Note: the PDK is modified. The flow below ran on ASAP7 with modified .lib files, in which the cells' delays, pin capacitances and power were randomly rescaled. The results are therefore not those of the original ASAP7. The other PDK files (.lef, .gds, wire RC) are unchanged.

==> src/rtl/keypad_scanner.sv <==
// keypad_scanner: row-scanned key matrix with full-scan debounce and a key-event FIFO
module keypad_scanner #(
  parameter int ROWS = 4,
  parameter int COLS = 3,
  parameter int SETTLE = 4,
  parameter int DEBOUNCE = 3,
  parameter int FIFO_DEPTH = 4,
  localparam int N = ROWS * COLS,
  localparam int KW = (N > 1) ? $clog2(N) : 1
) (
  input  logic            clock,
  input  logic            reset,
  input  logic [COLS-1:0] column,
  output logic [ROWS-1:0] row,
  output logic [N-1:0]    state,
  output logic            ev_valid,
  input  logic            ev_ready,
  output logic [KW-1:0]   ev_code,
  output logic            ev_press,
  output logic            overflow,
  input  logic            ov_clear
);
  localparam int RW = (ROWS > 1) ? $clog2(ROWS) : 1;
  localparam int SW = (SETTLE > 1) ? $clog2(SETTLE) : 1;
  localparam int CW = $clog2(DEBOUNCE + 1);
  localparam int AW = $clog2(FIFO_DEPTH);
  logic [RW-1:0] r, r_nxt;
  logic [SW-1:0] s;
  logic [N-1:0]  raw, last, snap, diff, diff_nxt;
  logic [CW-1:0] cnt, cnt_nxt;
  logic          sample, scan_end, commit, emit, full, pop, wr, drop;
  logic [KW-1:0] k;
  logic [AW:0]   wptr, rptr;
  logic [KW:0]   mem [FIFO_DEPTH];
  always_comb begin
    sample = s == SW'(SETTLE - 1);
    scan_end = sample && r == RW'(ROWS - 1);
    r_nxt = sample ? (scan_end ? '0 : r + 1'b1) : r;
    snap = raw;
    snap[r*COLS +: COLS] = column;
    cnt_nxt = snap != last ? CW'(1) : (cnt == CW'(DEBOUNCE) ? cnt : cnt + 1'b1);
    commit = scan_end && cnt_nxt == CW'(DEBOUNCE) && snap != state;
    k = '0;
    for (int i = N - 1; i >= 0; i--) if (diff[i]) k = KW'(i);
    diff_nxt = diff & ~(N'(1) << k);
    full = wptr == (rptr ^ (AW + 1)'(FIFO_DEPTH));
    ev_valid = wptr != rptr;
    pop = ev_valid && ev_ready;
    wr = emit && (!full || pop);
    drop = emit && full && !pop;
    {ev_code, ev_press} = ev_valid ? mem[rptr[AW-1:0]] : '0;
  end
  always_ff @(posedge clock or posedge reset) begin
    if (reset) begin
      r <= '0;
      s <= '0;
      row <= ROWS'(1);
      raw <= '0;
      last <= '0;
      cnt <= '0;
      state <= '0;
      emit <= 1'b0;
      diff <= '0;
      wptr <= '0;
      rptr <= '0;
      overflow <= 1'b0;
    end else begin
      s <= sample ? '0 : s + 1'b1;
      r <= r_nxt;
      row <= ROWS'(1) << r_nxt;
      if (sample) raw <= snap;
      if (scan_end) begin
        cnt <= cnt_nxt;
        last <= snap;
      end
      if (commit) begin
        state <= snap;
        diff <= state ^ snap;
        emit <= 1'b1;
      end else if (emit) begin
        diff <= diff_nxt;
        emit <= |diff_nxt;
      end
      if (wr) wptr <= wptr + 1'b1;
      if (pop) rptr <= rptr + 1'b1;
      overflow <= drop | (overflow & ~ov_clear);
    end
  end
  // state already holds the committed snapshot while emitting, so it supplies the press bit
  always_ff @(posedge clock) begin
    if (wr) mem[wptr[AW-1:0]] <= {k, state[k]};
  end
endmodule
==> config.mk <==
export PLATFORM = asap7
export DESIGN_NAME = keypad_scanner
export DESIGN_NICKNAME = d
export VERILOG_FILES = /design/src/rtl/keypad_scanner.sv
export SDC_FILE = /design/constraint.sdc
export NUM_CORES = 1
export LEC_CHECK = 0
export BC_NLDM_LIB_FILES = /design/modified/asap7sc7p5t_AO_RVT_FF_nldm_211120.lib /design/modified/asap7sc7p5t_INVBUF_RVT_FF_nldm_220122.lib /design/modified/asap7sc7p5t_OA_RVT_FF_nldm_211120.lib /design/modified/asap7sc7p5t_SIMPLE_RVT_FF_nldm_211120.lib /design/modified/asap7sc7p5t_SEQ_RVT_FF_nldm_220123.lib
export BUFFER_PORTS_ARGS = -buffer_cell BUFx2_ASAP7_75t_R
export CAP_MARGIN = 20
export CORE_ASPECT_RATIO = 1.75
export CORE_MARGIN = 1.2
export CORE_UTILIZATION = 60
export CORNER = BC
export DETAILED_ROUTE_END_ITERATION = 8
export PLACE_DENSITY_LB_ADDON = 0.12
export SYNTH_ARGS = -nofsm -noshare
export SYNTH_HDL_FRONTEND = slang
export SYNTH_SLANG_ARGS = --single-unit
export TNS_END_PERCENT = 100
==> constraint.sdc <==
# times in ps, capacitances in fF
create_clock -name clock -period 300 [get_ports clock]
set_clock_uncertainty 20 [all_clocks]
set_input_delay 15 -clock clock [delete_from_list [all_inputs] [get_ports clock]]
set_output_delay 15 -clock clock [all_outputs]
set_load 2 [all_outputs]
==> asap7_excerpts/config.mk <==
# From asap7/config.mk (excerpt)
# The design's config.mk overrides what is set with ?=.
export DONT_USE_CELLS          = *x1p*_ASAP7* *xp*_ASAP7*
export DONT_USE_CELLS          += SDF* ICG*
export PLACE_DENSITY ?= 0.60
export MIN_ROUTING_LAYER       ?= M2
export MIN_CLK_ROUTING_LAYER   ?= M4
export MAX_ROUTING_LAYER       ?= M7
==> asap7_excerpts/tech.lef <==
# From asap7/lef/asap7_tech_1x_201209.lef (excerpt)
LAYER M2
  TYPE ROUTING ;
  DIRECTION HORIZONTAL ;
  WIDTH 0.018 ;
  PITCH 0.045 0.036 ;
END M2
LAYER M3
  TYPE ROUTING ;
  DIRECTION VERTICAL ;
  PITCH 0.036 ;
  WIDTH 0.018 ;
END M3
LAYER M4
  TYPE ROUTING ;
  DIRECTION HORIZONTAL ;
  PITCH 0.048 ;
  WIDTH 0.024 ;
END M4
LAYER M5
  TYPE ROUTING ;
  DIRECTION VERTICAL ;
  PITCH 0.048 ;
  WIDTH 0.024 ;
END M5
LAYER M6
  TYPE ROUTING ;
  DIRECTION HORIZONTAL ;
  PITCH 0.064 ;
  WIDTH 0.032 ;
END M6
LAYER M7
  TYPE ROUTING ;
  DIRECTION VERTICAL ;
  PITCH 0.064 ;
  WIDTH 0.032 ;
  TYPE ROUTING ;
  DIRECTION VERTICAL ;
END M7
# From asap7/lef/asap7sc7p5t_28_R_1x_220121a.lef (excerpt)
SITE asap7sc7p5t
  CLASS CORE ;
  SIZE 0.054 BY 0.270 ;
END asap7sc7p5t
==> asap7_excerpts/setRC.tcl <==
# From asap7/setRC.tcl (excerpt)
# kohm/um and fF/um, for estimates until the routed wires are extracted.
set_layer_rc -layer M2 -resistance 4.62311E-02 -capacitance 1.84542E-01
set_layer_rc -layer M3 -resistance 3.63251E-02 -capacitance 1.53955E-01
set_layer_rc -layer M4 -resistance 2.03083E-02 -capacitance 1.89434E-01
set_layer_rc -layer M5 -resistance 1.93005E-02 -capacitance 1.71593E-01
set_layer_rc -layer M6 -resistance 1.18619E-02 -capacitance 1.76146E-01
set_layer_rc -layer M7 -resistance 1.25311E-02 -capacitance 1.47030E-01
set_wire_rc -signal -resistance 3.23151E-02 -capacitance 1.73323E-01
set_wire_rc -clock -resistance 5.13971E-02 -capacitance 1.44549E-01
==> asap7_excerpts/modified/cells.lib <==
/* modified .lib (not the original values) */
/* An excerpt, not the whole library; the values are the modified ones that the flow read. It holds,
   for a selection of cell families, the type with the most total area after synthesis of the first
   run. Some cells of the worst setup path after synthesis of the first run are included. Some of
   that path's arcs have their delay table, with only the index points near the path's slews and
   loads. Further tables are examples, with their first few index points only. All files have the
   units and conditions of the first. Other cells, attributes and tables are omitted. */
/* /design/modified/asap7sc7p5t_AO_RVT_FF_nldm_211120.lib (modified) */
library (asap7sc7p5t_AO_RVT_FF_nldm_211120) {
  delay_model : table_lookup;
  capacitive_load_unit (1,ff);
  leakage_power_unit : "1pW";
  time_unit : "1ps";
  voltage_unit : "1V";
  nom_voltage : 0.77;
  lu_table_template (delay_template_7x7_x1) {
    variable_1 : input_net_transition;
    variable_2 : total_output_net_capacitance;
  }
  cell (AO21x1_ASAP7_75t_R) {
    area : 0.08748;
    leakage_power () {
      value : 85.2957;
    }
    pin (Y) {
      direction : output;
      function : "(A1 * A2) + (B)";
      timing () {
        related_pin : "A1";
        timing_sense : positive_unate;
        timing_type : combinational;
        cell_rise (delay_template_7x7_x1) {
          index_1 ("5, 10, 20");
          index_2 ("0.72, 1.44, 2.88");
          values ( \
            "11.198, 13.2638, 16.9639", \
            "11.9953, 14.0645, 17.7597", \
            "13.3155, 15.4225, 19.157" \
          );
        }
      }
    }
    pin (A1) {
      direction : input;
      capacitance : 0.533207;
      rise_capacitance : 0.533207;
      fall_capacitance : 0.525973;
    }
    pin (A2) {
      direction : input;
      capacitance : 0.545389;
      rise_capacitance : 0.545389;
      fall_capacitance : 0.545241;
    }
    pin (B) {
      direction : input;
      capacitance : 0.545638;
      rise_capacitance : 0.539063;
      fall_capacitance : 0.545638;
    }
  }
}
/* /design/modified/asap7sc7p5t_INVBUF_RVT_FF_nldm_220122.lib (modified) */
library (asap7sc7p5t_INVBUF_RVT_FF_nldm_211120) {
  lu_table_template (delay_template_7x7_x1) {
    variable_1 : input_net_transition;
    variable_2 : total_output_net_capacitance;
  }
  cell (BUFx2_ASAP7_75t_R) {
    area : 0.0729;
    leakage_power () {
      value : 91.3275;
    }
    pin (Y) {
      direction : output;
      function : "A";
    }
    pin (A) {
      direction : input;
      capacitance : 0.450093;
      rise_capacitance : 0.450093;
      fall_capacitance : 0.449831;
    }
  }
  cell (BUFx3_ASAP7_75t_R) {
    area : 0.08748;
    pin (Y) {
      direction : output;
      function : "A";
      timing () {
        related_pin : "A";
        timing_sense : positive_unate;
        timing_type : combinational;
        cell_fall (delay_template_7x7_x1) {
          index_1 ("5, 10, 20");
          index_2 ("2.88, 5.76, 11.52");
          values ( \
            "10.3393, 12.3766, 15.9748", \
            "11.5506, 13.5828, 17.1825", \
            "13.861, 15.897, 19.5063" \
          );
        }
      }
    }
    pin (A) {
      direction : input;
      capacitance : 0.54094;
      rise_capacitance : 0.540825;
      fall_capacitance : 0.54094;
    }
  }
  cell (INVx1_ASAP7_75t_R) {
    area : 0.04374;
    leakage_power () {
      value : 58.0568;
    }
    pin (Y) {
      direction : output;
      function : "!A";
      timing () {
        related_pin : "A";
        timing_sense : negative_unate;
        timing_type : combinational;
        cell_rise (delay_template_7x7_x1) {
          index_1 ("5, 10");
          index_2 ("0.72, 1.44, 2.88");
          values ( \
            "4.37585, 6.03971, 9.29781", \
            "5.62111, 7.45655, 10.7" \
          );
        }
      }
    }
    pin (A) {
      direction : input;
      capacitance : 0.587996;
      rise_capacitance : 0.587963;
      fall_capacitance : 0.587996;
    }
  }
}
/* /design/modified/asap7sc7p5t_OA_RVT_FF_nldm_211120.lib (modified) */
library (asap7sc7p5t_OA_RVT_FF_nldm_211120) {
  lu_table_template (delay_template_7x7_x1) {
    variable_1 : input_net_transition;
    variable_2 : total_output_net_capacitance;
  }
  power_lut_template (power_template_7x7_x1) {
    variable_1 : input_transition_time;
    variable_2 : total_output_net_capacitance;
  }
  cell (OA21x2_ASAP7_75t_R) {
    area : 0.10206;
    leakage_power () {
      value : 105.37;
    }
    pin (Y) {
      direction : output;
      function : "(A1 * B) + (A2 * B)";
      timing () {
        related_pin : "A1";
        timing_sense : positive_unate;
        timing_type : combinational;
        cell_fall (delay_template_7x7_x1) {
          index_1 ("10, 20");
          index_2 ("1.44, 2.88");
          values ( \
            "17.5139, 19.92", \
            "19.6471, 22.0457" \
          );
        }
      }
      timing () {
        related_pin : "A2";
        timing_sense : positive_unate;
        timing_type : combinational;
        cell_fall (delay_template_7x7_x1) {
          index_1 ("5, 10, 20");
          index_2 ("2.88, 5.76");
          values ( \
            "18.7945, 22.7944", \
            "20.1002, 24.0965", \
            "23.0216, 27.0088" \
          );
        }
      }
      internal_power () {
        related_pin : "B";
        when : "(!A1 * A2)";
        rise_power (power_template_7x7_x1) {
          index_1 ("5, 10, 20");
          index_2 ("1.44, 2.88");
          values ( \
            "0.225522, 0.235959", \
            "0.219394, 0.229138", \
            "0.214454, 0.221427" \
          );
        }
      }
    }
    pin (A1) {
      direction : input;
      capacitance : 0.624541;
      rise_capacitance : 0.616221;
      fall_capacitance : 0.624541;
    }
    pin (A2) {
      direction : input;
      capacitance : 0.654975;
      rise_capacitance : 0.654975;
      fall_capacitance : 0.654905;
    }
    pin (B) {
      direction : input;
      capacitance : 0.642684;
      rise_capacitance : 0.642684;
      fall_capacitance : 0.635545;
    }
  }
}
/* /design/modified/asap7sc7p5t_SIMPLE_RVT_FF_nldm_211120.lib (modified) */
library (asap7sc7p5t_SIMPLE_RVT_FF_nldm_250407) {
  lu_table_template (delay_template_7x7) {
    variable_1 : input_net_transition;
    variable_2 : total_output_net_capacitance;
  }
  power_lut_template (power_template_7x7) {
    variable_1 : input_transition_time;
    variable_2 : total_output_net_capacitance;
  }
  cell (AND2x2_ASAP7_75t_R) {
    area : 0.08748;
    cell_leakage_power : 88.6478;
    leakage_power () {
      value : 88.6478;
    }
    pin (Y) {
      direction : output;
      function : "(A * B)";
      timing () {
        related_pin : "A";
        timing_sense : positive_unate;
        timing_type : combinational;
        cell_rise (delay_template_7x7) {
          index_1 ("5, 10, 20");
          index_2 ("1.44, 2.88");
          values ( \
            "10.8483, 12.7058", \
            "11.5723, 13.4281", \
            "12.8646, 14.7302" \
          );
        }
      }
    }
    pin (A) {
      direction : input;
      capacitance : 0.565527;
      rise_capacitance : 0.565527;
      fall_capacitance : 0.554236;
    }
    pin (B) {
      direction : input;
      capacitance : 0.577011;
      rise_capacitance : 0.576139;
      fall_capacitance : 0.577011;
    }
  }
  cell (MAJx2_ASAP7_75t_R) {
    area : 0.13122;
    cell_leakage_power : 145.621;
    leakage_power () {
      value : 145.621;
    }
    pin (Y) {
      direction : output;
      function : "(A * B) + (A * C) + (B * C)";
      timing () {
        related_pin : "A";
        timing_sense : positive_unate;
        timing_type : combinational;
        cell_rise (delay_template_7x7) {
          index_1 ("5, 10, 20");
          index_2 ("1.44, 2.88, 5.76");
          values ( \
            "15.9085, 18.3698, 22.5803", \
            "17.2911, 19.7486, 23.9488", \
            "20.0262, 22.4763, 26.6668" \
          );
        }
      }
    }
    pin (A) {
      direction : input;
      capacitance : 0.627085;
      rise_capacitance : 0.627085;
      fall_capacitance : 0.626794;
    }
    pin (B) {
      direction : input;
      capacitance : 1.18816;
      rise_capacitance : 1.17767;
      fall_capacitance : 1.18816;
    }
    pin (C) {
      direction : input;
      capacitance : 1.02321;
      rise_capacitance : 1.02078;
      fall_capacitance : 1.02321;
    }
  }
  cell (NAND2x1_ASAP7_75t_R) {
    area : 0.08748;
    cell_leakage_power : 136.553;
    leakage_power () {
      value : 136.553;
    }
    pin (Y) {
      direction : output;
      function : "(!A) + (!B)";
      timing () {
        related_pin : "B";
        timing_sense : negative_unate;
        timing_type : combinational;
        cell_rise (delay_template_7x7) {
          index_1 ("10, 20");
          index_2 ("0.72, 1.44");
          values ( \
            "6.16506, 7.83395", \
            "7.9365, 10.1436" \
          );
        }
      }
      internal_power () {
        related_pin : "B";
        rise_power (power_template_7x7) {
          index_1 ("5, 10");
          index_2 ("0.72, 1.44, 2.88");
          values ( \
            "0.282301, 0.308647, 0.332752", \
            "0.257475, 0.280333, 0.306919" \
          );
        }
      }
    }
    pin (A) {
      direction : input;
      capacitance : 0.820025;
      rise_capacitance : 0.820025;
      fall_capacitance : 0.794436;
    }
    pin (B) {
      direction : input;
      capacitance : 0.821218;
      rise_capacitance : 0.819994;
      fall_capacitance : 0.821218;
    }
  }
  cell (NOR2x1_ASAP7_75t_R) {
    area : 0.08748;
    cell_leakage_power : 79.3601;
    leakage_power () {
      value : 79.3601;
    }
    pin (Y) {
      direction : output;
      function : "(!A * !B)";
      timing () {
        related_pin : "A";
        timing_sense : negative_unate;
        timing_type : combinational;
        cell_rise (delay_template_7x7) {
          index_1 ("5, 10, 20");
          index_2 ("0.72, 1.44, 2.88");
          values ( \
            "5.97205, 7.63477, 10.8868", \
            "7.04476, 8.76055, 12.0289", \
            "8.42676, 10.4725, 14.1041" \
          );
        }
      }
    }
    pin (A) {
      direction : input;
      capacitance : 1.12212;
      rise_capacitance : 1.08433;
      fall_capacitance : 1.12212;
    }
    pin (B) {
      direction : input;
      capacitance : 1.13732;
      rise_capacitance : 1.13732;
      fall_capacitance : 1.1353;
    }
  }
  cell (OR4x1_ASAP7_75t_R) {
    area : 0.10206;
    cell_leakage_power : 76.4849;
    leakage_power () {
      value : 76.4849;
    }
    pin (Y) {
      direction : output;
      function : "(A) + (B) + (C) + (D)";
      timing () {
        related_pin : "C";
        timing_sense : positive_unate;
        timing_type : combinational;
        cell_fall (delay_template_7x7) {
          index_1 ("5, 10, 20");
          index_2 ("1.44, 2.88, 5.76");
          values ( \
            "22.0358, 25.7523, 32.0094", \
            "22.7311, 26.4517, 32.7103", \
            "24.1242, 27.8451, 34.1058" \
          );
        }
      }
      timing () {
        related_pin : "D";
        timing_sense : positive_unate;
        timing_type : combinational;
        cell_fall (delay_template_7x7) {
          index_1 ("5, 10");
          index_2 ("0.72, 1.44");
          values ( \
            "20.1271, 22.4005", \
            "20.7552, 23.0269" \
          );
        }
      }
    }
    pin (A) {
      direction : input;
      capacitance : 0.683207;
      rise_capacitance : 0.683207;
      fall_capacitance : 0.681595;
    }
    pin (B) {
      direction : input;
      capacitance : 0.638191;
      rise_capacitance : 0.62623;
      fall_capacitance : 0.638191;
    }
    pin (C) {
      direction : input;
      capacitance : 0.636827;
      rise_capacitance : 0.623653;
      fall_capacitance : 0.636827;
    }
    pin (D) {
      direction : input;
      capacitance : 0.655661;
      rise_capacitance : 0.641337;
      fall_capacitance : 0.655661;
    }
  }
  cell (TIEHIx1_ASAP7_75t_R) {
    area : 0.04374;
    cell_leakage_power : 0.78701;
    leakage_power () {
      value : 0.78701;
    }
    pin (H) {
      direction : output;
      function : "1";
    }
  }
  cell (XNOR2x2_ASAP7_75t_R) {
    area : 0.16038;
    cell_leakage_power : 209.936;
    leakage_power () {
      value : 209.936;
    }
    pin (Y) {
      direction : output;
      function : "(A * B) + (!A * !B)";
      timing () {
        related_pin : "A";
        timing_sense : non_unate;
        timing_type : combinational;
        cell_rise (delay_template_7x7) {
          index_1 ("5, 10, 20");
          index_2 ("1.44, 2.88");
          values ( \
            "16.7956, 18.6322", \
            "17.7315, 19.5724", \
            "19.3694, 21.2081" \
          );
        }
      }
    }
    pin (A) {
      direction : input;
      capacitance : 0.984838;
      rise_capacitance : 0.979005;
      fall_capacitance : 0.984838;
    }
    pin (B) {
      direction : input;
      capacitance : 0.923049;
      rise_capacitance : 0.923049;
      fall_capacitance : 0.835577;
    }
  }
}
/* /design/modified/asap7sc7p5t_SEQ_RVT_FF_nldm_220123.lib (modified) */
library (asap7sc7p5t_SEQ_RVT_FF_nldm_220123) {
  lu_table_template (delay_template_7x7) {
    variable_1 : input_net_transition;
    variable_2 : total_output_net_capacitance;
  }
  power_lut_template (passive_power_template_7x1) {
    variable_1 : input_transition_time;
  }
  cell (DFFASRHQNx1_ASAP7_75t_R) {
    area : 0.37908;
    leakage_power () {
      value : 257.406;
    }
    pin (QN) {
      direction : output;
      function : "IQN";
      timing () {
        related_pin : "CLK";
        timing_sense : non_unate;
        timing_type : rising_edge;
        cell_fall (delay_template_7x7) {
          index_1 ("5, 10");
          index_2 ("0.72, 1.44");
          values ( \
            "36.5224, 40.4407", \
            "38.0546, 41.9779" \
          );
        }
      }
    }
    pin (CLK) {
      direction : input;
      capacitance : 0.452837;
      rise_capacitance : 0.452837;
      fall_capacitance : 0.452662;
      internal_power () {
        when : "(!D * !RESETN * !SETN * !QN)";
        rise_power (passive_power_template_7x1) {
          index_1 ("5, 10, 20");
          values ( \
            "0.38133, 0.375812, 0.370468" \
          );
        }
      }
    }
    pin (D) {
      direction : input;
      capacitance : 0.561086;
      rise_capacitance : 0.561086;
      fall_capacitance : 0.55846;
    }
    pin (RESETN) {
      direction : input;
      capacitance : 0.722618;
      rise_capacitance : 0.722618;
      fall_capacitance : 0.720273;
    }
    pin (SETN) {
      direction : input;
      capacitance : 1.04801;
      rise_capacitance : 1.0459;
      fall_capacitance : 1.04801;
    }
    ff (IQN,IQNN) {
      clear : "!SETN";
      clocked_on : "CLK";
      next_state : "!D";
      preset : "!RESETN";
    }
  }
}
# results with the modified .lib
# Word level (Yosys, flattened, before mapping)
# Memories as Yosys holds them, arrays and structs flattened.
# Cells that the tools add are included.
[totals]
reg_bits = 66
ram_bits = 20
input_bits = 7
out_inout_bits = 23
elab_cells = 79
n_memories = 1
[mem_list]
columns = ["memory", "depth", "width", "rd", "rd_clocked_by_memory_dff", "write_ports", "line_no", "source"]
rows = [
  ["mem", 4, 5, 1, 0, 1, "34", "logic [KW:0] mem [FIFO_DEPTH];"],
]
[op_classes]
add_sub_neg = 6
n_mul = 1
n_lt_le_gt_ge = 1
n_eq_ne = 8
n_shift = 4
n_mux = 27
bitwise = 7
reduce_logical = 12
[ops]
columns = ["operator", "n"]
rows = [
  ["4-bit two-way mux", 12],
  ["4-bit negation with 34-bit output", 1],
  ["3-bit by 34-bit variable shift with 12-bit output (first input constant)", 1],
  ["3-bit by 34-bit variable part select with 12-bit output", 1],
  ["12-bit two-way mux", 2],
  ["12-bit inequality test", 2],
  ["12-bit bitwise AND", 1],
  ["12-bit bitwise mux", 1],
  ["12-bit inverter", 1],
  ["12-bit OR reduction", 1],
  ["1-bit by 4-bit << shifter with 12-bit output (first input constant)", 1],
  ["12-bit bitwise XOR", 1],
  ["2-bit two-way mux", 5],
  ["2-bit == test (second input constant)", 4],
  ["1-bit logical AND", 7],
  ["2-bit by 1-bit adder with 2-bit output (second input constant)", 3],
  ["3-bit by 1-bit adder with 3-bit output (second input constant)", 2],
  ["4-bit by 5-bit < comparator with 1-bit output (second input constant)", 1],
  ["1-bit two-way mux", 5],
  ["5-bit two-way mux", 1],
  ["1-bit binary-select mux with 4-bit select", 1],
  ["2-bit by 2-bit multiplier with 4-bit output (second input constant)", 1],
  ["1-bit by 2-bit << shifter with 4-bit output (first input constant)", 1],
  ["3-bit == test", 1],
  ["7 further kinds", 9],
]

# Depth between registers and ports, before layout
# Gate-level depths: netlist of the first run.
[logic_depth]
word_depth = 18
depth_mapped = 12
mapped_depth_nobuf = 8

# Least setup slack after synthesis of the first run
# No wires, ideal clock.
[synth_timing]
path_kind = "register to register"
start = "reg r[0]"
end = "reg state[2]"
setup_ps = 14.6
t_arrival_ps = 218.5
required_time_ps = 265.4
setup_slack_ps = 46.9
stages_incl_launch_ff = 12
path_buffers = 4
synth_period_minus_slack_ps = 253.1
cell_sequence = "DFFASRHQNx1 > BUFx6f > BUFx6f > OA21x2 > OA21x2 > OR4x1 > OR4x1 > OR4x1 > BUFx6f > BUFx3 > NAND2x1 > OA21x2"
[synth_via]
elab_chain_len = 9
elab_cells_between_ends = 13
cone_classes = "1 x add/sub; 1 x mul; 4 x eq/ne; 2 x shift; 2 x mux; 3 x reduce/logical"
[synth_lines]
columns = ["element", "line_no", "source"]
rows = [
  ["start: declaration", "27", "logic [RW-1:0] r, r_nxt;"],
  ["start signal: assignment", "69", "r <= r_nxt;"],
  ["2-bit by 2-bit multiplier with 4-bit output", "40", "snap[r*COLS +: COLS] = column;"],
  ["4-bit negation with 34-bit output", "40", ""],
  ["3-bit by 34-bit variable part select with 12-bit output or 3-bit by 34-bit variable shift with 12-bit output (tied branches)", "40", ""],
  ["12-bit bitwise mux", "40", ""],
  ["12-bit inequality test", "41", "cnt_nxt = snap != last ? CW'(1) : (cnt == CW'(DEBOUNCE) ? cnt : cnt + 1'b1);"],
  ["2-bit two-way mux", "41", ""],
  ["2-bit == test", "42", "commit = scan_end && cnt_nxt == CW'(DEBOUNCE) && snap != state;"],
  ["1-bit logical AND (2 in a row)", "42", ""],
  ["end signal: assignment", "77", "state <= snap;"],
  ["end: declaration", "15", "output logic [N-1:0] state,"],
]
# Parallel ways exist; a longest one is shown, timed or not.
# A chain may end at the register's enable or synchronous reset.

# Worst setup path after layout of the first run
[layout_timing]
start = "reg r[0]"
end = "reg state[3]"
# The elaborated chain is that of the path after synthesis.

# Use of the excerpt's cells after synthesis of the first run
[synth_cells_by_type]
columns = ["cell_type", "n", "total_area_um2"]
rows = [
  ["DFFASRHQNx1", 66, 25.019],
  ["OA21x2", 59, 6.022],
  ["NAND2x1", 48, 4.199],
  ["AO21x1", 47, 4.112],
  ["XNOR2x2", 19, 3.047],
  ["AND2x2", 32, 2.799],
  ["INVx1", 62, 2.712],
  ["NOR2x1", 26, 2.274],
  ["BUFx2", 30, 2.187],
  ["OR4x1", 13, 1.327],
  ["BUFx3", 5, 0.437],
  ["MAJx2", 1, 0.131],
  ["TIEHIx1", 1, 0.044],
  ["other types (26)", 184, 24.713],
  ["total", 593, 79.024],
]

# Cell delays on the worst setup path before layout of the first run
# No wires, ideal clock.
[synth_launch]
path_kind = "register to register"
launch_clock_arrival_ps = 0.0
[synth_arcs]
columns = ["cell_type", "arc", "edges", "in_slew_ps", "load_fF", "arc_delay_ps"]
rows = [
  ["DFFASRHQNx1", "CLK -> QN", "rise -> fall", 0.0, 1.04, 36.7],
  ["BUFx6f", "A -> Y", "fall -> fall", 16.4, 7.63, 13.4],
  ["BUFx6f", "A -> Y", "fall -> fall", 7.6, 7.52, 11.3],
  ["OA21x2", "A2 -> Y", "fall -> fall", 7.3, 4.72, 22.0],
  ["OA21x2", "A1 -> Y", "fall -> fall", 15.6, 0.66, 17.4],
  ["OR4x1", "D -> Y", "fall -> fall", 6.1, 0.64, 20.0],
  ["OR4x1", "C -> Y", "fall -> fall", 7.5, 2.23, 24.4],
  ["OR4x1", "C -> Y", "fall -> fall", 13.9, 2.37, 25.7],
  ["BUFx6f", "A -> Y", "fall -> fall", 14.4, 6.06, 12.4],
  ["BUFx3", "A -> Y", "fall -> fall", 6.5, 7.38, 13.8],
  ["NAND2x1", "B -> Y", "fall -> rise", 11.5, 0.64, 6.2],
  ["OA21x2", "B -> Y", "rise -> rise", 11.0, 0.56, 15.3],
]
[synth_path_end]
t_arrival_ps = 218.5
required_time_ps = 265.4
setup_slack_ps = 46.9

# results with the modified .lib
==> flow_summary.yaml, run 1 <==
final_layout:
  finalInstanceArea_um2: 89.4
  layout_common_cells: "66 x DFFASRHQNx1, 66 x TIEHIx1, 62 x INVx1, 59 x OA21x2, 52 x BUFx2"
  n_fill_cell: 681
  instances_no_fill: 814
  layout-area-overhead-vs-synth_pct: 13.1
  num_antenna_cells: 0
  drive_above_1_share_pct: 36.4
  fin_nets: 706
  post-route-util_pct: 70.1
drt:
  drt-wirelength-per-cell_um: 2.01
  dr.first_iter.drc_count: 189
  ant_nets: 0
  m4RoutedLength_um: 103
  wl_m3_um: 980
  wirelength_m2_um: 503
  routed_via_density: 7.00
  detailroute.via_count: 5701
  detail_route.first_pass.iterations: 4
  detail_route.wirelength_um: 1640
  drt_drc_violations_left: 0
setup_path:
  worstReg2RegEnd: "state[3]$_DFFE_PP0P_"
  r2r_start: "r[0]$_DFF_PP0_"
  critical_path.endpoint_type: "flop"
  cp.arrival_ps: 294
  timing.reg2reg.setup_slack_ps: 7
  timing.critical_path.from_type: "flop"
  r2r.worst_path.cells: 10
  worstPathRequired_ps: 301
  setup.worst_path.class: "reg -> reg"
  critical_path_peak_fanout: 36
sta:
  worst_pin_slew_ps: 148
  post-route-period-util_pct: 97.7
  rsz0062_at_grt: "false"
  time_the_final_worst_path_needs_with_i_o_delays_and_setup_ps: 293
  timing.setup.tns_ps: 0
  final-hold-violation-count: 0
  slew_violations: 0
  timing.final.setup_violations: 0
  fmax_ghz: 3.41
  slew_headroom_pct: 53.8
power:
  power.share.switching_pct: 27.3
  internal_power_uw: 784
  pwr-share-comb_pct: 28.1
  p_seq_share_pct: 40.7
  power.total_uw: 1080
  vdd.ir_drop.worst_mv: 7.37
  power.density_nw_per_um2: 12100
  switchingPower_uw: 294
  cellLeakagePower_uw: 0.0645
  power.clock.fraction_pct: 31.2
synth:
  post_synth_num_cell_types: 39
  synth_seq_cells: 86
  syn-mean-instance-area_um2: 0.133
  yosysWarnings: 1
  synthesized_instance_count: 593
  synth.cell_area_um2: 79.0
  postSynth.asyncResetShare_pct: 76.7
  yosysSeqAreaShare_pct: 39.0
  synth_ff_type: "DFFASRHQNx1"
worst_hold_path:
  timing.hold.worst_path_depth: 7
  hold_path_class: "in -> reg"
  endpoint_worst_hold: "overflow$_DFF_PP0_"
  worst_hold_launch: "ov_clear"
placement:
  place.gp.congestion: 0.627
  detailed_place.area_um2: 85.6
  detailedPlacementHpwl_um: 1250
  dp.cells: 775
  port_buffers: 29
floorplan:
  fp-row-count: 55
  die-height_um: 17.6
  core_region_area_um2: 128
  initial_standard_cell_utilization_of_the_core_pct: 62.0
  fp.dieW_um: 11.1
  io_pins: 30
  die_area_um2: 195
global_route:
  first_global_vias: 5396
  gr-total-overflow: 0
  largest_net_degree_at_the_start_of_global_routing: 38
  gr-usage-all-layers_pct: 10.4
  grt_first_pass_wirelength_um: 2630
cts:
  cts_root_buf: "BUFx4"
  cts_num_sinks: 86
  cts_inserted_buffers: 9
  cts-resized-gates: 0
  clkLatencyLatePin_ps: 36
  maximum_count_of_clock_buffers_along_a_single_path: 2
  tritoncts_clock_tree: "done"
  cts-hold-fix-buffers: 23
  clock_tree.htree_level_count: 3
  cts.clk_slew.worst_paths_ps: 18
  cts_setup_buffers: 0
flow_run:
  max-cap-violations: 0
outcome:
  run_status: "complete, no violations"
[worst max-delay path, stage by stage, from the launching register on]
cell and delay, ps:
DFFASRHQNx1 46, BUFx6f 18, NOR2x1 16, AO22x1 19
AO221x1 20, OR4x1 21, OR4x1 23, OR4x1 38
BUFx3 23, NAND2x1 8, OA21x2 16
[through the flow]
step                      hold WS [ps]  setup slack (ps)
final                             3.17              6.92
after CTS                         2.69              14.2
after global routing              2.77              6.32
after floorplan                  -4.47              46.9
after detailed placement          7.37              16.8
after global placement            6.67              20.6
[cells in the mapped netlist (all sizes together), types with 4 or more instances]
cell type | number | share of area, %
AND2 | 32 | 3.5
AND3 | 21 | 2.3
AND4 | 14 | 1.8
AO21 | 48 | 5.3
AO22 | 4 | 0.66
AO32 | 5 | 0.74
AOI21 | 9 | 1.3
BUF | 39 | 4.1
DFFASRHQN | 66 | 32
DFFHQN | 20 | 7.4
INV | 65 | 3.7
NAND2 | 48 | 5.3
NOR2 | 26 | 2.9
NOR3 | 5 | 1.0
OA21 | 59 | 7.6
OA211 | 29 | 4.3
OAI21 | 17 | 2.5
OR2 | 11 | 1.2
OR3 | 15 | 1.7
OR4 | 13 | 1.7
OR5 | 4 | 0.59
XNOR2 | 19 | 3.9
XOR2 | 9 | 1.8
[per-layer routing]
layer | vias up | GRT usage, % | share of wire, %
M4 | 44 | 1.59 | 6.3
M5 | 0 | 2.91 | 3.1
M1 | 2175 | - | -
M6 | 0 | 0 | 0
M7 | - | 0 | 0
M2 | 3158 | 19.2 | 31
M3 | 324 | 25.9 | 60
[worst max-delay path by stage]
stage	start	to	slack, ps	depth (start not counted)
6_report	r[0]$_DFF_PP0_	state[3]$_DFFE_PP0P_	7	10
5_1_grt	r[1]$_DFF_PP0_	state[0]$_DFFE_PP0P_	6	10
4_1_cts	r[0]$_DFF_PP0_	state[1]$_DFFE_PP0P_	14	10
3_5_place_dp	r[0]$_DFF_PP0_	state[3]$_DFFE_PP0P_	17	10
3_3_place_gp	r[0]$_DFF_PP0_	state[3]$_DFFE_PP0P_	21	10
2_1_floorplan	r[0]$_DFF_PP0_	state[2]$_DFFE_PP0P_	47	11
[final cells by class]
type,instances,area (µm²),area share (%)
Multi-Input combinational cell,402,42.0,47.0
Sequential cell,86,30.9,34.5
Timing Repair Buffer,69,5.45,6.10
Tap cell,110,3.21,3.59
Inverter,65,2.89,3.23
Tie cell,66,2.89,3.23
Clock buffer,12,1.66,1.86
Clock inverter,4,0.423,0.473
[sequential cells by signal, summed over array words and instances (netlist names)]
register,flops
row,4
emit,1
s,2
rptr,3
overflow,1
last,12
mem,20
raw,12
cnt,2
state,12
r,2
wptr,3
diff,12
[power groups by stage]
stage / logic [µW] / registers (µW) / clock network (µW)
2_1_floorplan: 243 / 446 / 0
3_3_place_gp: 288 / 450 / 0
3_5_place_dp: 290 / 450 / 0
4_1_cts: 304 / 439 / 338
5_1_grt: 315 / 440 / 349
6_report: 303 / 439 / 336
[cells by family (layout without fill, tap and decap cells)]
group | Yosys count | count (layout) | synth area share [%]
AOI/OAI and AO/OA | 182 | 182 | 25.0
xor gates and xnor gates | 28 | 28 | 5.68
adders and majority gates | 1 | 1 | 0.166
buffers and inverters | 104 | 150 | 7.71
DFF | 86 | 86 | 39.0
other | 1 | 66 | 0.0554
and+or+nand+nor | 191 | 191 | 22.4
Note: power is estimated with default switching activity, not from simulation.
==> run 2, diff against run 1 <==
--- a/config.mk
+++ b/config.mk
@@ -13,7 +13,8 @@
 export CORE_UTILIZATION = 60
 export CORNER = BC
 export DETAILED_ROUTE_END_ITERATION = 8
-export PLACE_DENSITY_LB_ADDON = 0.12
+export GPL_ROUTABILITY_DRIVEN = 0
+export PLACE_DENSITY = 0.82
 export SYNTH_ARGS = -nofsm -noshare
 export SYNTH_HDL_FRONTEND = slang
 export SYNTH_SLANG_ARGS = --single-unit
==> constraint.sdc (replaced) <==
# times in ps, capacitances in fF
create_clock -name clock -period 340 [get_ports clock]
set_clock_uncertainty 20 [all_clocks]
set_input_delay 17 -clock clock [delete_from_list [all_inputs] [get_ports clock]]
set_output_delay 17 -clock clock [all_outputs]
set_load 2 [all_outputs]
# results with the modified .lib
==> flow_summary.yaml, run 2 (same netlist as run 1, synthesis figures left out) <==
cts:
  cts_root_buf: "BUFx4"
  clock_tree.htree_level_count: 3
  cts_setup_buffers: 0
  cts_inserted_buffers: 9
  tritoncts_clock_tree: "done"
  cts_num_sinks: 86
  cts-hold-fix-buffers: 22
  clkLatencyLatePin_ps: 35
  cts-resized-gates: 0
  cts.clk_slew.worst_paths_ps: 15
  maximum_count_of_clock_buffers_along_a_single_path: 2
sta:
  setup_ws_ps: 43.2
  fmax_ghz: 3.37
  post-route-period-util_pct: 87.3
  time_the_final_worst_path_needs_with_i_o_delays_and_setup_ps: 297
  slew_violations: 0
  slew_headroom_pct: 62.6
  timing.setup.tns_ps: 0
  worst_pin_slew_ps: 120
  rsz0062_at_grt: "false"
  final-hold-violation-count: 0
  timing.final.setup_violations: 0
placement:
  preCtsSetupSlack_ps: 51.6
  detailedPlacementHpwl_um: 1240
  detailed_place.area_um2: 84.7
  port_buffers: 29
final_layout:
  seq_area_um2: 30.9
  drive_above_1_share_pct: 35.4
  fin_nets: 696
  largest_register_ffs: 20
  n_fill_cell: 671
  finalInstanceArea_um2: 87.8
  multi_input_comb_area_um2: 42.0
  layout_common_cells: "66 x DFFASRHQNx1, 66 x TIEHIx1, 62 x INVx1, 59 x OA21x2, 54 x BUFx2"
  num_antenna_cells: 0
  post-route-util_pct: 68.9
  layout-area-overhead-vs-synth_pct: 11.1
setup_path:
  worst_path_max_delay_cell: "DFFASRHQNx1"
  cp.arrival_ps: 307
  critical_path_peak_fanout: 36
  timing.critical_path.from_type: "flop"
  worstPathRequired_ps: 350
  critical_path.endpoint_type: "flop"
  crit_path_frequent_cell: "OR4x1"
  setup.worst_path.class: "reg -> reg"
  timing.reg2reg.setup_slack_ps: 43
  crit_path_max_incr_delay_ps: 45
  worstPathCellList: "BUFx3 > NOR2x1 > AO22x1 > AO221x1 > OR4x1 > OR4x1 > OR4x1 > BUFx3 > OA211x2 > AO21x1"
power:
  power.share.switching_pct: 28.6
  power.clock.fraction_pct: 25.2
  pwr-share-comb_pct: 30.5
  power.total_uw: 876
  internal_power_uw: 625
  p_seq_share_pct: 44.3
  switchingPower_uw: 251
  vdd.ir_drop.worst_mv: 3.99
  power.density_nw_per_um2: 9980
  cellLeakagePower_uw: 0.0623
drt:
  routed_via_density: 7.22
  drt-wirelength-per-cell_um: 2.04
  detailroute.via_count: 5802
  detail_route.wirelength_um: 1640
  drt_drc_violations_left: 0
  detail_route.first_pass.iterations: 4
  dr.first_iter.drc_count: 179
  ant_nets: 0
global_route:
  gr-total-overflow: 0
  grt_first_pass_wirelength_um: 2590
  gr-usage-all-layers_pct: 10.3
  largest_net_degree_at_the_start_of_global_routing: 67
  first_global_vias: 5359
floorplan:
  initial_standard_cell_utilization_of_the_core_pct: 62.0
  die_area_um2: 195
  fp-row-count: 55
  core_region_area_um2: 128
  die-height_um: 17.6
  io_pins: 30
  fp.dieW_um: 11.1
outcome:
  run_status: "complete, no violations"
flow_run:
  max-cap-violations: 0
worst_hold_path:
  hold_path_class: "in -> reg"
## run 2: changes by cell type in the layout (fill, tap and decap cells not counted), moves of 2 or more
cell,delta
BUFx16f,-2
BUFx2,+2
BUFx3,-8
BUFx6f,-2
INVx6,-2
## run 2: per-layer routing
metal | part of all wire, % | routed length, µm | vias up | global-route usage, %
M6 | 0 | 0 | 0 | 0
M1 | - | - | 2155 | -
M3 | 61 | 995 | 402 | 26.3
M4 | 7.2 | 119 | 61 | 1.82
M7 | 0 | 0 | - | 0
M5 | 3.3 | 55 | 0 | 2.99
M2 | 29 | 473 | 3184 | 18.1
## run 2: worst paths after layout
kind,start,end,cells after the start
worst max register to register,r[0]$_DFF_PP0_,diff[1]$_DFFE_PP0P_,10
worst min-delay path,ev_ready,rptr[1]$_DFFE_PP0P_,5
max in group asynchronous,reset,row[0]$_DFF_PP1_,6
worst min register to register,s[0]$_DFF_PP0_,s[0]$_DFF_PP0_,0
worst max-delay path,r[0]$_DFF_PP0_,diff[1]$_DFFE_PP0P_,10
min in group asynchronous,reset,rptr[0]$_DFFE_PP0P_,6
## run 2: power groups by stage
stage          sequential (µW)  clock (µW)  combinational [µW]
5_1_grt                    389         233                 278
6_report                   388         221                 267
4_1_cts                    388         222                 266
3_3_place_gp               397           0                 253
2_1_floorplan              394           0                 214
3_5_place_dp               397           0                 255
## run 2: worst max-delay path, delay by kind of cell (launching register included)
family / cells / cell delay (ps)
AO/OA/AOI/OAI: 4 / 86
AND/OR/NAND/NOR: 4 / 86
buffers and inverters: 2 / 45
flip-flops: 1 / 45
## run 2: area by class of cell
cell class	count	area share, %
repair buffers	59	5.08
inverters	65	3.29
clock buffers	11	1.21
well taps	110	3.65
multi-input cells	402	47.9
clock inverters	5	0.481
tie cells	66	3.29
flip-flops and latches	86	35.1
## run 2: per-stage QoR
step | cells | hold WS [ps]
2_1_floorplan | 658 | -2.47
3_3_place_gp | 765 | 8.50
3_5_place_dp | 765 | 8.82
4_1_cts | 803 | 1.39
5_1_grt | 804 | 2.14
6_report | 804 | 3.53
